### src/rtl/llc_access_arbiter_pkg.sv
// Shared types for the LLC access arbiter: cache op codes, arbiter FSM states,
// default address width and the op-legality helper.
package llc_pkg;

  localparam int LLC_ADDR_W = 32;

  typedef enum logic [1:0] {
    LLC_OP_READ  = 2'b00,
    LLC_OP_WRITE = 2'b01
  } llc_op_t;

  typedef enum logic [1:0] {
    IDLE,
    ISSUE,
    WAIT,
    RESP
  } arb_state_t;

  function automatic logic llc_op_legal(input logic [1:0] op);
    return (op == LLC_OP_READ) || (op == LLC_OP_WRITE);
  endfunction

endpackage

### src/rtl/llc_access_arbiter_rr_pick.sv
// Combinational rotating-priority picker: lowest requester at or above i_ptr
// wins, wrapping to the lowest requester overall when none sits above it.
module llc_rr_pick #(
  parameter int N  = 4,
  parameter int PW = $clog2(N)
) (
  input  logic [N-1:0]  i_req,
  input  logic [PW-1:0] i_ptr,
  output logic [N-1:0]  o_gnt,
  output logic          o_vld
);

  logic [N-1:0] w_mask;
  logic [N-1:0] w_hi;
  logic [N-1:0] w_sel;

  always_comb begin
    w_mask = '0;
    for (int j = 0; j < N; j++) w_mask[j] = (j >= int'(i_ptr));
  end

  assign w_hi  = i_req & w_mask;
  assign w_sel = (|w_hi) ? w_hi : i_req;
  // isolate the lowest set bit
  assign o_gnt = w_sel & (~w_sel + N'(1));
  assign o_vld = |i_req;

endmodule

### src/rtl/llc_access_arbiter.sv
// Round-robin arbiter/sequencer for the single LLC lookup port.
// Optional LLC_ARB_SNOOP_PRIO_EN: requester 0 (snoop) gets fixed absolute priority.
module llc_access_arbiter
  import llc_pkg::*;
#(
  parameter int NUM_REQ    = 4,
  parameter int ADDR_W     = LLC_ADDR_W,
  parameter int LOOKUP_LAT = 1,
  parameter int ID_W       = $clog2(NUM_REQ)
) (
  input  logic                      clk,
  input  logic                      reset,
  input  logic [NUM_REQ-1:0]        req_valid,
  input  logic [NUM_REQ*ADDR_W-1:0] req_addr,
  input  logic [NUM_REQ*2-1:0]      req_op,
  output logic [NUM_REQ-1:0]        req_ready,
  output logic                      cache_valid,
  output logic [ADDR_W-1:0]         cache_addr,
  output logic [1:0]                cache_op,
  input  logic                      cache_hit,
  input  logic                      cache_miss,
  output logic                      rsp_valid,
  output logic [ID_W-1:0]           rsp_id,
  output logic                      rsp_hit,
  output logic                      rsp_err,
  output logic                      busy
);

  localparam int CNT_W = (LOOKUP_LAT > 1) ? $clog2(LOOKUP_LAT) : 1;

  arb_state_t          r_state, w_next;
  logic [ID_W-1:0]     r_ptr, r_id;
  logic                r_hit, r_err;
  logic [CNT_W-1:0]    r_cnt;
  logic [ADDR_W-1:0]   r_cache_addr;
  logic [1:0]          r_cache_op;

  logic [NUM_REQ-1:0]  w_pick_req, w_pick_gnt, w_grant;
  logic                w_pick_vld, w_any, w_hs, w_legal, w_adv;
  logic [ID_W-1:0]     w_gid, w_ptr_nxt;
  logic [ADDR_W-1:0]   w_sel_addr;
  logic [1:0]          w_sel_op;

  llc_rr_pick #(.N(NUM_REQ), .PW(ID_W)) u_pick (
    .i_req (w_pick_req),
    .i_ptr (r_ptr),
    .o_gnt (w_pick_gnt),
    .o_vld (w_pick_vld)
  );

`ifdef LLC_ARB_SNOOP_PRIO_EN
  assign w_pick_req = {req_valid[NUM_REQ-1:1], 1'b0};
  assign w_grant    = req_valid[0] ? NUM_REQ'(1) : w_pick_gnt;
  assign w_any      = req_valid[0] | w_pick_vld;
  assign w_adv      = (w_gid != '0);
`else
  assign w_pick_req = req_valid;
  assign w_grant    = w_pick_gnt;
  assign w_any      = w_pick_vld;
  assign w_adv      = 1'b1;
`endif

  always_comb begin
    w_gid      = '0;
    w_sel_addr = '0;
    w_sel_op   = '0;
    for (int j = 0; j < NUM_REQ; j++) begin
      if (w_grant[j]) begin
        w_gid      = ID_W'(j);
        w_sel_addr = req_addr[j*ADDR_W +: ADDR_W];
        w_sel_op   = req_op[j*2 +: 2];
      end
    end
  end

  assign w_hs      = (r_state == IDLE) && w_any;
  assign w_legal   = llc_op_legal(w_sel_op);
  assign w_ptr_nxt = (w_gid == ID_W'(NUM_REQ-1)) ? '0 : w_gid + ID_W'(1);

  always_ff @(posedge clk) begin
    if (reset) r_state <= IDLE;
    else       r_state <= w_next;
  end

  always_comb begin
    w_next = r_state;
    case (r_state)
      IDLE:    if (w_hs) w_next = w_legal ? ISSUE : RESP;
      ISSUE:   w_next = WAIT;
      WAIT:    if (r_cnt == '0) w_next = RESP;
      RESP:    w_next = IDLE;
      default: w_next = IDLE;
    endcase
  end

  // Rotation advances at grant time so an illegal op still gives up its turn.
  always_ff @(posedge clk) begin
    if (reset) begin
      r_ptr        <= '0;
      r_id         <= '0;
      r_hit        <= 1'b0;
      r_err        <= 1'b0;
      r_cnt        <= '0;
      r_cache_addr <= '0;
      r_cache_op   <= '0;
    end else begin
      case (r_state)
        IDLE: if (w_hs) begin
          r_id  <= w_gid;
          r_hit <= 1'b0;
          r_err <= ~w_legal;
          if (w_legal) begin
            r_cache_addr <= w_sel_addr;
            r_cache_op   <= w_sel_op;
          end
          if (w_adv) r_ptr <= w_ptr_nxt;
        end
        ISSUE: r_cnt <= CNT_W'(LOOKUP_LAT - 1);
        WAIT: begin
          if (r_cnt == '0) begin
            r_hit <= cache_hit & ~cache_miss;
            r_err <= ~(cache_hit ^ cache_miss);
          end else begin
            r_cnt <= r_cnt - CNT_W'(1);
          end
        end
        default: ;
      endcase
    end
  end

  always_comb begin
    req_ready   = (r_state == IDLE) ? w_grant : '0;
    cache_valid = (r_state == ISSUE);
    rsp_valid   = (r_state == RESP);
    rsp_id      = (r_state == RESP) ? r_id  : '0;
    rsp_hit     = (r_state == RESP) ? r_hit : 1'b0;
    rsp_err     = (r_state == RESP) ? r_err : 1'b0;
    busy        = (r_state != IDLE);
  end

  assign cache_addr = r_cache_addr;
  assign cache_op   = r_cache_op;

endmodule

### config.mk
export PLATFORM = asap7
export DESIGN_NAME = llc_access_arbiter
export DESIGN_NICKNAME = d
export VERILOG_FILES = /design/src/rtl/llc_access_arbiter_pkg.sv /design/src/rtl/llc_access_arbiter_rr_pick.sv /design/src/rtl/llc_access_arbiter.sv
export SDC_FILE = /design/constraint.sdc
export NUM_CORES = 1
export LEC_CHECK = 0
export ABC_CLOCK_PERIOD_IN_PS = 677
export BUFFER_PORTS_ARGS = -buffer_cell BUFx4_ASAP7_75t_R
export CORE_ASPECT_RATIO = 0.9
export CORE_MARGIN = 1
export CORE_UTILIZATION = 47
export CORNER = WC
export DETAILED_ROUTE_END_ITERATION = 6
export GPL_TIMING_DRIVEN = 1
export PLACE_DENSITY = 0.83
export SYNTH_ARGS = -nofsm -noshare
export SYNTH_HDL_FRONTEND = slang
export SYNTH_SLANG_ARGS = --single-unit
### constraint.sdc
# times in ps, capacitances in fF
create_clock -name clk -period 677 [get_ports clk]
set_input_delay 33.85 -clock clk [delete_from_list [all_inputs] [get_ports clk]]
set_output_delay 33.85 -clock clk [all_outputs]
set_load 1 [all_outputs]
# After elaboration in Yosys (flattened, before gate mapping)
# Cells that the tools add are included.
# word_totals
register_bits,43
inputBits,144
out_inout_bits,45
elab_cells,71
# classes
n_addsub,3
n_lt_le_gt_ge,3
eq_ne,7
n_mux,29
bitwise,8
n_reduce_logical,13
# op_table
cell,n
$mux W32,4
$mux W2,11
$and A4 B4 Y4,2
$mux W1,8
$mux W4,2
$pmux W2 S4,1
$reduce_or A4 Y1,2
$eq A2 B2 Y1 const B,3
$pmux W1 S2,3
$reduce_and A3 Y1,2
$reduce_bool A2 Y1,3
$add A4 B1 Y4 const B,1
$eq A2 B1 Y1 const B,2
$ge A1 B2 Y1 const A,2
$logic_not A2 Y1,2
$ne A2 B2 Y1 const B,2
$not A4 Y4,1
$reduce_and A2 Y1,2
$not A1 Y1,3
$add A2 B1 Y2 const B,1
$ge A2 B2 Y1 const A,1
$and A1 B1 Y1,1
$logic_and A1 B1 Y1,1
$logic_or A1 B1 Y1,1
other kinds (2),2

# Logic depth before layout (Yosys ltp)
# Gate-level depths: netlist of the first run.
# depth
depth_word,16
mapped_depth,11
mapped_depth_nobuf,6

# By module
# From an unflattened synthesis of the first run, not the netlist that was laid out.
# hier_totals
cells_unflattened,361
hier_area_um2,45.548
# modules_own_cells
mod,n_inst,cells_per_inst,area_each_um2,seq_area_each_um2
llc_access_arbiter,1,337,42.778,12.247
llc_rr_pick,1,24,2.770,0.000

# Worst setup path after synthesis of the first run
# Ideal clock, no wire load.
# synth_path
path_kind,register to register
from,register r_ptr[0]
to,register r_cache_addr[10] (netlist: cache_addr[10])
setup_time_ps,26.8
arrival_time_ps,468.7
t_required_ps,650.2
setup_slack_ps,181.4
stages_incl_launch_ff,11
path_buffers,4
period_less_slack_ps,495.6
path_cell_list,DFFHQNx1 INVx1 OA211x2 BUFx6f AND2x4 OR5x1 BUFx3 BUFx3 NAND2x1 OA211x2 BUFx6f
# synth_between
elab_chain_cells,14
elab_cells_between_ends,21
classes_between,add/sub (1); order compare (3); eq/ne (1); mux (9); bitwise (3); reduce/logical (4)
# synth_rtl
item,line_no,source
start: declaration,llc_access_arbiter.sv:32,"logic [ID_W-1:0] r_ptr, r_id;"
start signal: assignment,llc_access_arbiter.sv:116,if (w_adv) r_ptr <= w_ptr_nxt;
$ge A1 B2 Y1 or $ge A2 B2 Y1 (tied branches),llc_access_arbiter_rr_pick.sv:19,for (int j = 0; j < N; j++) w_mask[j] = (j >= int'(i_ptr));
$and A4 B4 Y4 (*),llc_access_arbiter_rr_pick.sv:22,assign w_hi = i_req & w_mask;
$reduce_or A4 Y1,llc_access_arbiter_rr_pick.sv:23,assign w_sel = (|w_hi) ? w_hi : i_req;
$mux W4 (*),llc_access_arbiter_rr_pick.sv:23,
$not A4 Y4,llc_access_arbiter_rr_pick.sv:25,assign o_gnt = w_sel & (~w_sel + N'(1));
$add A4 B1 Y4,llc_access_arbiter_rr_pick.sv:25,
$and A4 B4 Y4 (*),llc_access_arbiter_rr_pick.sv:25,
$mux W2 (4 in a row),llc_access_arbiter.sv:68,if (w_grant[j]) begin
$eq A2 B1 Y1 or $logic_not A2 Y1 (tied branches),llc_access_arbiter_pkg.sv:20,return (op == LLC_OP_READ) || (op == LLC_OP_WRITE);
$logic_or A1 B1 Y1,llc_access_arbiter_pkg.sv:20,
$reduce_and A3 Y1 (no line),-,
end signal: assignment,llc_access_arbiter.sv:113,r_cache_addr <= w_sel_addr;
end: declaration,llc_access_arbiter.sv:35,logic [ADDR_W-1:0] r_cache_addr;
# Mark *: on every way between the ends. The rest lies on a longest branch, timed or not.
# A chain may end at the register's enable or synchronous reset.

# Worst setup path in the final report of the first run
# layout_path
from,register r_ptr[1]
to,register r_cache_addr[11] (netlist: cache_addr[11])
# The elaborated chain is that of the path after synthesis.

==> results_dict.tcl, run 1 <==
set metrics [dict create \
    avgViaCountPerCell 6.83 \
    critPathSlowestCell "DFFHQNx1" \
    fin_crit_ps 555 \
    root_buffer "BUFx2" \
    setup_viol 0 \
    crit_fanout 67 \
    dieArea_um2 136 \
    syn_area_um2 43.8 \
    crit_arrival_ps 616 \
    ios 189 \
    cp-start-kind "flop" \
    hold_viol_final 0 \
    min_path_type "in -> reg" \
    worstPathRequired_ps 737 \
    num_vias 3701 \
    dr.pass1.iters 2 \
    cts_tree "built" \
    maxCapViolations 0 \
    cts_resized 0 \
    synth_seq_cells 42 \
    route.detailed.wl_per_inst_um 2.13 \
    finalCritPeriodShare 0.820 \
    wl_m2_um 408 \
    synth_top_cell_by_area "DFFHQNx1" \
    rows 33 \
    p_leak_nw 796 \
    dr_wl_m3_um 489 \
    final.setup.tns_ps 0 \
    synth_top_area_frac 0.280 \
    placed_area_um2 57.2 \
    critPathBufInv 2 \
    grt_usage 0.103 \
    wl_mm 1.16 \
    syn_inst 339 \
    worstPathCellList "INVx2 > AND2x2 > OA211x2 > OR5x1 > BUFx5 > NAND2x1 > OA211x2" \
    ys_top_cells_by_area "DFFHQNx1 (28%), AO222x2 (13%), BUFx6f (11%), OA211x2 (9.9%), NAND2x1 (7.4%)" \
    max_freq_mhz 1800 \
    gp_congestion 0.557 \
    syn_nets 483 \
    diodes 0 \
    layout_common_cells "BUFx4 (188), INVx1 (43), DFFHQNx1 (42), NAND2x1 (37), OA211x2 (37)" \
    vdd_drop_max_v 0.00142 \
    final_common_cell "BUFx4" \
    power.density_nw_per_um2 3690 \
    grt_overflow 0 \
    clk_pin_slew_ps 62 \
    fill_cells 498 \
    htree_levels 2 \
    slowest_delay_ps 130 \
    cts_buffers 5 \
    max_slew_margin 0.353 \
    core_um2 90.0 \
    grt_start_max_net_pins 68 \
    finalInstanceArea_um2 58.5 \
    nNetsFinal 619 \
    drive_gt1_frac 0.624 \
    critPathCaptureType "flop" \
    grt_pass1_wl_mm 1.82 \
    grt_setup_unrepaired "no" \
    drtIter0Drc 86 \
    die_h_um 11.2 \
    route.m4.wl_um 177 \
    outcome "complete, no violations" \
    critical-path-top-delay-family "simple AND/OR/NAND/NOR gates" \
    initial_core_util 0.486 \
    ys_seq_area_frac 0.280 \
    io_buffers 188 \
    hpwl_um 879 \
    die_w_um 12.2 \
    worst_pin_slew_ps 207 \
    cts_max_path_buffers 2 \
    first_global_vias 3735 \
    area_growth_syn_to_layout_pct 33.7 \
    skew_ps 8.15 \
    synth_cell_types 29 \
    worst-setup-path-type "reg -> reg" \
    yosysWarnings 1 \
    crit_top_cell "OA211x2" \
    postRouteAntennaNets 0 \
    final_max_slew_viol_count 0 \
    clkSinkCount 42 \
    clkLatencyLatePin_ps 82 \
    drcViolationCount 0 \
    syn_avg_cell_area_um2 0.129 \
]
## final timing paths
check / start / end / slack (ps) / cells after the start
setup reg to reg: r_ptr[1] / cache_addr[11] / 122 / 7
hold reg to reg: cache_op[1] / cache_op[1] / 88 / 2
hold / removal: cache_miss / r_hit / 9 / 4
setup / recovery: r_ptr[1] / cache_addr[11] / 122 / 7
## cells in the mapped netlist
master    number
AND2x2        11
AND2x4         1
AND3x1         2
AO21x1        36
AO222x2       33
AO31x2         1
AOI211x1       2
AOI21x1        3
BUFx12f        4
BUFx2         21
BUFx3          5
BUFx4f         2
BUFx6f        32
DFFHQNx1      42
INVx1         44
INVx2          1
NAND2x1       37
NOR2x1         4
NOR3x1         2
OA211x2       37
OA21x2         7
OA221x2        1
OA31x2         1
OAI21x1        3
OR2x2          1
OR3x1          3
OR4x1          1
OR5x1          1
XOR2x2         1
## cells by family (layout without fill, tap and decap cells)
logic type             after synthesis  in the layout  share of synthesized area
AO/OA/AOI/OAI                      124            124                      0.359
flip-flops                          42             42                      0.280
XOR/XNOR                             1              1                    0.00367
buffers and inverters              109            246                      0.226
AND/OR/NAND/NOR                     63             63                      0.132
## repair_timing
action	in CTS	in global routing
setup buffers	0	0
hold buffers	2	0
hold endpoints to repair	2	0
endpoints found under the setup margin	0	0
## metrics by stage
step	setup slack, ps	power, mW	std cells	util	hold slack, ps
CTS	135	0.216	542	0.650	9.78
global route	109	0.223	542	0.650	6.49
detailed placement	154	0.174	532	0.636	67.1
finish	122	0.216	542	0.650	9.14
floorplan	181	0.160	339	-	26.9
global placement	164	0.173	532	0.636	67.0
## where the power goes
| part | switching, mW | internal [mW] | total [mW] |
|---|---|---|---|
| clock network | 0.0191 | 0.0245 | 0.0436 |
| registers | 0.00615 | 0.0712 | 0.0775 |
| logic | 0.0353 | 0.0589 | 0.0949 |
## layout make-up
cell class | instances | area (µm²) | area share
tap | 66 | 1.92 | 0.0329
timing repair buffer | 193 | 19.6 | 0.335
clock buffer | 8 | 1.12 | 0.0192
inverter | 45 | 2.00 | 0.0341
sequential | 42 | 12.2 | 0.209
multi-input combinational | 188 | 21.6 | 0.369
## state kept, by name (all words and copies together), names as in the netlist
register / count
r_id: 2
cache_op: 2
cache_addr: 32
r_hit: 1
r_err: 1
r_state: 2
r_ptr: 2
## tightest hold or removal path, delay by kind of cell
kind | cells | cell delay (ps)
and+or+nand+nor | 2 | 34
buffers and inverters | 1 | 29
AOI/OAI and AO/OA | 1 | 25
## metal layers
layer  up-vias  part of all wire  GRT usage
M5           0             0.071     0.0409
M2        1862              0.35      0.222
M1        1457                 -          -
M4          97              0.15     0.0569
M7           -                 0          0
M3         285              0.42      0.190
M6           0                 0          0
Note: power is estimated with default switching activity, not from simulation.
==> run 2, diff against run 1 <==
- ABC_CLOCK_PERIOD_IN_PS: 677 -> 465
- CORE_UTILIZATION: 47 -> 42
- PLACE_DENSITY: 0.83 -> 0.78
- clock period: 677 -> 465 ps (I/O delays scaled with it)
==> run 2 against run 1 <==
  * The flow now finishes with violations (setup timing)
  * First-iteration DRC count is 15% higher
  * Routed wire length increased by 0.69%
  * Non-clock buffer count up 21
  * Maximum frequency up 15%
  * Setup slack got worse by 140 ps
  * Worst hold slack got worse by 3.3 ps
  * Critical path type unchanged
  * Cell area up 4.8%
  * Combinational power grew 58%
  * Utilization fell by 4.4 points
  * Clock power increased by 38%
==> results_dict.tcl, run 2 (synthesis results as in run 1) <==
set metrics [dict create \
    outcome "finished with violations" \
    violations "setup timing" \
    critPathSlowestCell "DFFHQNx1" \
    worst-setup-path-type "reg -> reg" \
    drtIter0Drc 99 \
    vdd_drop_max_v 0.00198 \
    finalInstanceArea_um2 61.3 \
    grt_start_max_net_pins 40 \
    p_leak_nw 861 \
    finalCritPeriodShare 1.04 \
    crit_fanout 39 \
    first_global_vias 3765 \
    crit_arrival_ps 545 \
    wl_mm 1.17 \
    route.detailed.wl_per_inst_um 2.06 \
    cp-start-kind "flop" \
    slowest_delay_ps 106 \
    avgViaCountPerCell 6.77 \
    io_buffers 188 \
    pre_cts_ws_ps -19.9 \
    diodes 0 \
    gp_congestion 0.538 \
    final.setup.tns_ps -489 \
    postRouteAntennaNets 0 \
    min_path_type "in -> reg" \
    initial_core_util 0.433 \
    clkSinkCount 42 \
    area_growth_syn_to_layout_pct 40.1 \
    clkLatencyLatePin_ps 80 \
    worstPathRequired_ps 526 \
    layout_common_cells "BUFx4 (193), INVx1 (43), DFFHQNx1 (42), OA211x2 (37)" \
    grt_usage 0.0911 \
    die_h_um 11.7 \
    cts_buffers 5 \
    drive_gt1_frac 0.641 \
    setup_viol 34 \
    final_max_slew_viol_count 0 \
    dr.pass1.iters 3 \
    nNetsFinal 640 \
    multi_input_area_um2 21.7 \
    ios 189 \
    grt_setup_unrepaired "yes" \
    num_vias 3832 \
    grt_overflow 0 \
    htree_levels 2 \
    placed_area_um2 58.3 \
    cts_tree "built" \
    timing.final.ws_setup_ps -19.2 \
    final_common_cell "BUFx4" \
    maxCapViolations 0 \
    hpwl_um 893 \
    die_w_um 12.8 \
    cts_max_path_buffers 2 \
    largest_reg_flops 32 \
    max_slew_margin 0.491 \
    worstPathCellList "BUFx3 > AOI211x1 > OA31x2 > AND2x4 > OR5x1 > BUFx10 > NAND2x1 > OA211x2" \
    dieArea_um2 149 \
    clk_pin_slew_ps 36 \
    drcViolationCount 0 \
    fin_crit_ps 484 \
    rows 35 \
    power.density_nw_per_um2 5270 \
    max_freq_mhz 2070 \
    root_buffer "BUFx4" \
    critPathCaptureType "flop" \
    skew_ps 4.50 \
    core_um2 101 \
    fill_cells 554 \
    grt_pass1_wl_mm 1.79 \
    hold_viol_final 0 \
    seqCellArea_um2 12.2 \
    worst_pin_slew_ps 163 \
]
[run 2: cell types whose count changed in the layout (fill, tap and decap cells not counted)]
cell	change
NAND2x1	-1
BUFx4f	-1
BUFx6f	+7
BUFx2	+4
AND2x4	+1
BUFx3	+2
NAND2x2	+1
AND2x2	-1
BUFx10	+2
BUFx12f	+1
BUFx4	+5
[run 2: cell type report]
type / count / area share
Tap cell: 70 / 0.0333
Timing Repair Buffer: 214 / 0.363
Multi-Input combinational cell: 188 / 0.355
Sequential cell: 42 / 0.200
Inverter: 45 / 0.0326
Clock buffer: 7 / 0.0167
[run 2: path summary, 6_finish.rpt]
check	from	end	slack, ps	depth (start not counted)
hold reg to reg	cache_op[1]	cache_op[1]	89	2
setup reg to reg	r_ptr[1]	cache_addr[18]	-19	8
hold / removal	cache_miss	r_hit	6	4
setup / recovery	r_ptr[1]	cache_addr[18]	-19	8
[run 2: what timing repair did]
action                                  CTS  global route
endpoints found under the hold margin     3             0
hold buffers                              2             0
resized for setup                        12            18
setup buffers                             4             4
cloned                                    0             3
endpoints found under the setup margin   37            37
[run 2: layer usage]
layer	wire (µm)	up-vias	global-route usage
M1	-	1498	-
M2	423	1908	0.203
M3	489	337	0.169
M4	172	89	0.0435
M5	80	0	0.0319
M6	0	0	0
M7	0	-	0
[run 2: critical path: cells and delay by family (launching register included)]
family | cells | cell delay (ps)
AO/OA/AOI/OAI | 3 | 107
buffers and inverters | 2 | 102
flip-flops | 1 | 106
AND/OR/NAND/NOR | 3 | 138
[run 2: where the power goes]
| group | internal [mW] | switching (mW) | leakage, nW |
|---|---|---|---|
| Combinational | 0.0948 | 0.0544 | 726 |
| Clock | 0.0337 | 0.0266 | 19.1 |
| Sequential | 0.104 | 0.00859 | 116 |
| Total | 0.232 | 0.0896 | 861 |
[run 2: per-stage QoR]
step / util / hold slack [ps] / power, mW / std cells
after global placement: 0.577 / 55.1 / 0.255 / 546
after floorplan: - / 16.3 / 0.234 / 339
final: 0.606 / 5.87 / 0.323 / 566
after detailed placement: 0.577 / 55.6 / 0.256 / 546
after global routing: 0.606 / 4.87 / 0.334 / 566
after CTS: 0.594 / 4.88 / 0.316 / 559
==> run 3, diff against run 2 <==
- ABC_CLOCK_PERIOD_IN_PS: 465 -> 430
- clock period: 465 -> 430 ps (I/O delays scaled with it)
==> run 3 against run 2 <==
  * The run still ends with setup timing unresolved
  * Non-clock buffer count increased by 13
  * Setup slack got worse by 40 ps
  * Worst hold slack improved by 4.9 ps
  * Die area unchanged
  * Critical endpoint is now cache_addr[12]
  * Largest power group unchanged
==> results_dict.tcl, run 3 (synthesis results as in run 1) <==
set metrics [dict create \
    p_leak_nw 911 \
    p_int_uw 251 \
    core_um2 101 \
    placed_area_um2 58.7 \
    cts_buffers 5 \
    crit_fanout 7 \
    skew_ps 6.67 \
    dpl.cell_count 549 \
    multi_input_area_um2 22.5 \
    drive_gt1_frac 0.675 \
    final.setup.tns_ps -1763 \
    io_buffers 188 \
    routed.top_layer "M5" \
    critPathSlowestCell "DFFHQNx1" \
    area_growth_syn_to_layout_pct 45.5 \
    violations "setup timing" \
    outcome "finished with violations" \
    grt_usage 0.0972 \
    maxCapViolations 0 \
    finalInstanceArea_um2 63.7 \
    worst-setup-path-type "reg -> reg" \
    root_buffer "BUFx4" \
    timing.final.ws_setup_ps -59.6 \
    critPathBufInv 2 \
    grt_overflow 0 \
    route.detailed.wl_per_inst_um 2.15 \
    crit_arrival_ps 551 \
    grt_pass1_wl_mm 1.88 \
    largest_reg_flops 32 \
    p_comb_frac 0.494 \
    dieArea_um2 149 \
    cts_max_path_buffers 2 \
    num_vias 3903 \
    critPathCaptureType "flop" \
    critical-path-top-delay-family "compound AO/OA/AOI/OAI gates" \
    hpwl_um 909 \
    dr_wl_m3_um 521 \
    worstPathCellList "AOI211x1 > OA31x2 > AND2x4 > OR5x1 > BUFx6f > BUFx12f > NAND2x2 > OA211x2" \
    die_h_um 11.7 \
    clk_pin_slew_ps 39 \
    vdd_drop_max_v 0.00217 \
    drtIter0Drc 73 \
    route.m4.wl_um 184 \
    drcViolationCount 0 \
    setup_viol 38 \
    rows 35 \
    worst_pin_slew_ps 177 \
    min_path_type "in -> reg" \
    diodes 0 \
    clkSinkCount 42 \
    hold_viol_final 0 \
    power_frac_clock 0.160 \
    max_freq_mhz 2040 \
    final_max_slew_viol_count 0 \
    power.density_nw_per_um2 5590 \
    final_common_cell "BUFx4" \
    dr.pass1.iters 3 \
    r2r_slack_ps -60 \
    cts_tree "built" \
    wl_m2_um 459 \
    ios 189 \
    htree_levels 2 \
    fin_crit_ps 490 \
    initial_core_util 0.433 \
    seqCellArea_um2 12.2 \
    slowest_delay_ps 117 \
    grt_setup_unrepaired "yes" \
    wl_mm 1.25 \
    sequentialPowerShare 0.346 \
    worstPathRequired_ps 491 \
    final_cells 580 \
    first_global_vias 3843 \
    max_slew_margin 0.445 \
    cp-start-kind "flop" \
    final_core_util 0.630 \
    finalCritPeriodShare 1.14 \
    postRouteAntennaNets 0 \
    layout_common_cells "BUFx4 (193), INVx1 (43), DFFHQNx1 (42), OA211x2 (37), AO21x1 (36)" \
    swShare 0.293 \
    avgViaCountPerCell 6.73 \
    nNetsFinal 653 \
    p_sw_uw 104 \
    grt_start_max_net_pins 40 \
    fill_cells 536 \
    clkLatencyLatePin_ps 82 \
    die_w_um 12.8 \
    gp_congestion 0.539 \
]
run 3: cell types whose count changed in the layout (fill, tap and decap cells not counted), sizes merged:
| cell | delta |
|---|---|
| BUF | +13 |
| INV | +1 |
run 3: final cells by class:
cell class | count | area share
Sequential cell | 42 | 0.192
Inverter | 45 | 0.0314
Tap cell | 70 | 0.0321
Clock inverter | 1 | 0.00160
Timing Repair Buffer | 227 | 0.376
Multi-Input combinational cell | 188 | 0.354
Clock buffer | 7 | 0.0124
run 3: worst paths after layout:
path,start,end,cells past startpoint
worst min register to register,cache_op[1],cache_op[1],2
worst min-delay path,reset,r_ptr[0],4
worst max-delay path,r_ptr[0],cache_addr[12],8
worst max register to register,r_ptr[0],cache_addr[12],8
run 3: per-stage QoR:
step / setup WS, ps / power (mW) / hold slack (ps)
2_1_floorplan: -55.2 / 0.253 / 14.5
3_3_place_gp: -46.6 / 0.277 / 53.1
3_5_place_dp: -55.5 / 0.278 / 53.2
4_1_cts: -45.8 / 0.347 / 1.53
5_1_grt: -68.6 / 0.368 / 9.77
6_report: -59.6 / 0.356 / 10.7
run 3: worst min-delay path, stage by stage:
cell and delay, ps:
BUFx2 19, BUFx4 32, BUFx2 30, AOI211x1 15
run 3: power groups by stage:
stage / Combinational, mW / Clock [mW] / Sequential [mW]
2_1_floorplan: 0.129 / 0 / 0.124
3_3_place_gp: 0.151 / 0 / 0.126
3_5_place_dp: 0.153 / 0 / 0.126
4_1_cts: 0.167 / 0.0575 / 0.122
5_1_grt: 0.184 / 0.0604 / 0.124
6_report: 0.176 / 0.0568 / 0.123
run 3: metal layers:
metal  vias up  global-route usage
M4          93              0.0505
M6           0                   0
M1        1525                   -
M5           0              0.0324
M7           -                   0
M2        1955               0.215
M3         330               0.180
run 3: what timing repair did:
action / 4_1_cts / 5_1_grt
gates cloned: 6 / 2
setup buffers: 6 / 6
hold buffers: 2 / 1
resized for setup: 26 / 21
endpoints found under the setup margin: 38 / 38
pin swaps: 2 / 2
hold endpoints to repair: 2 / 1
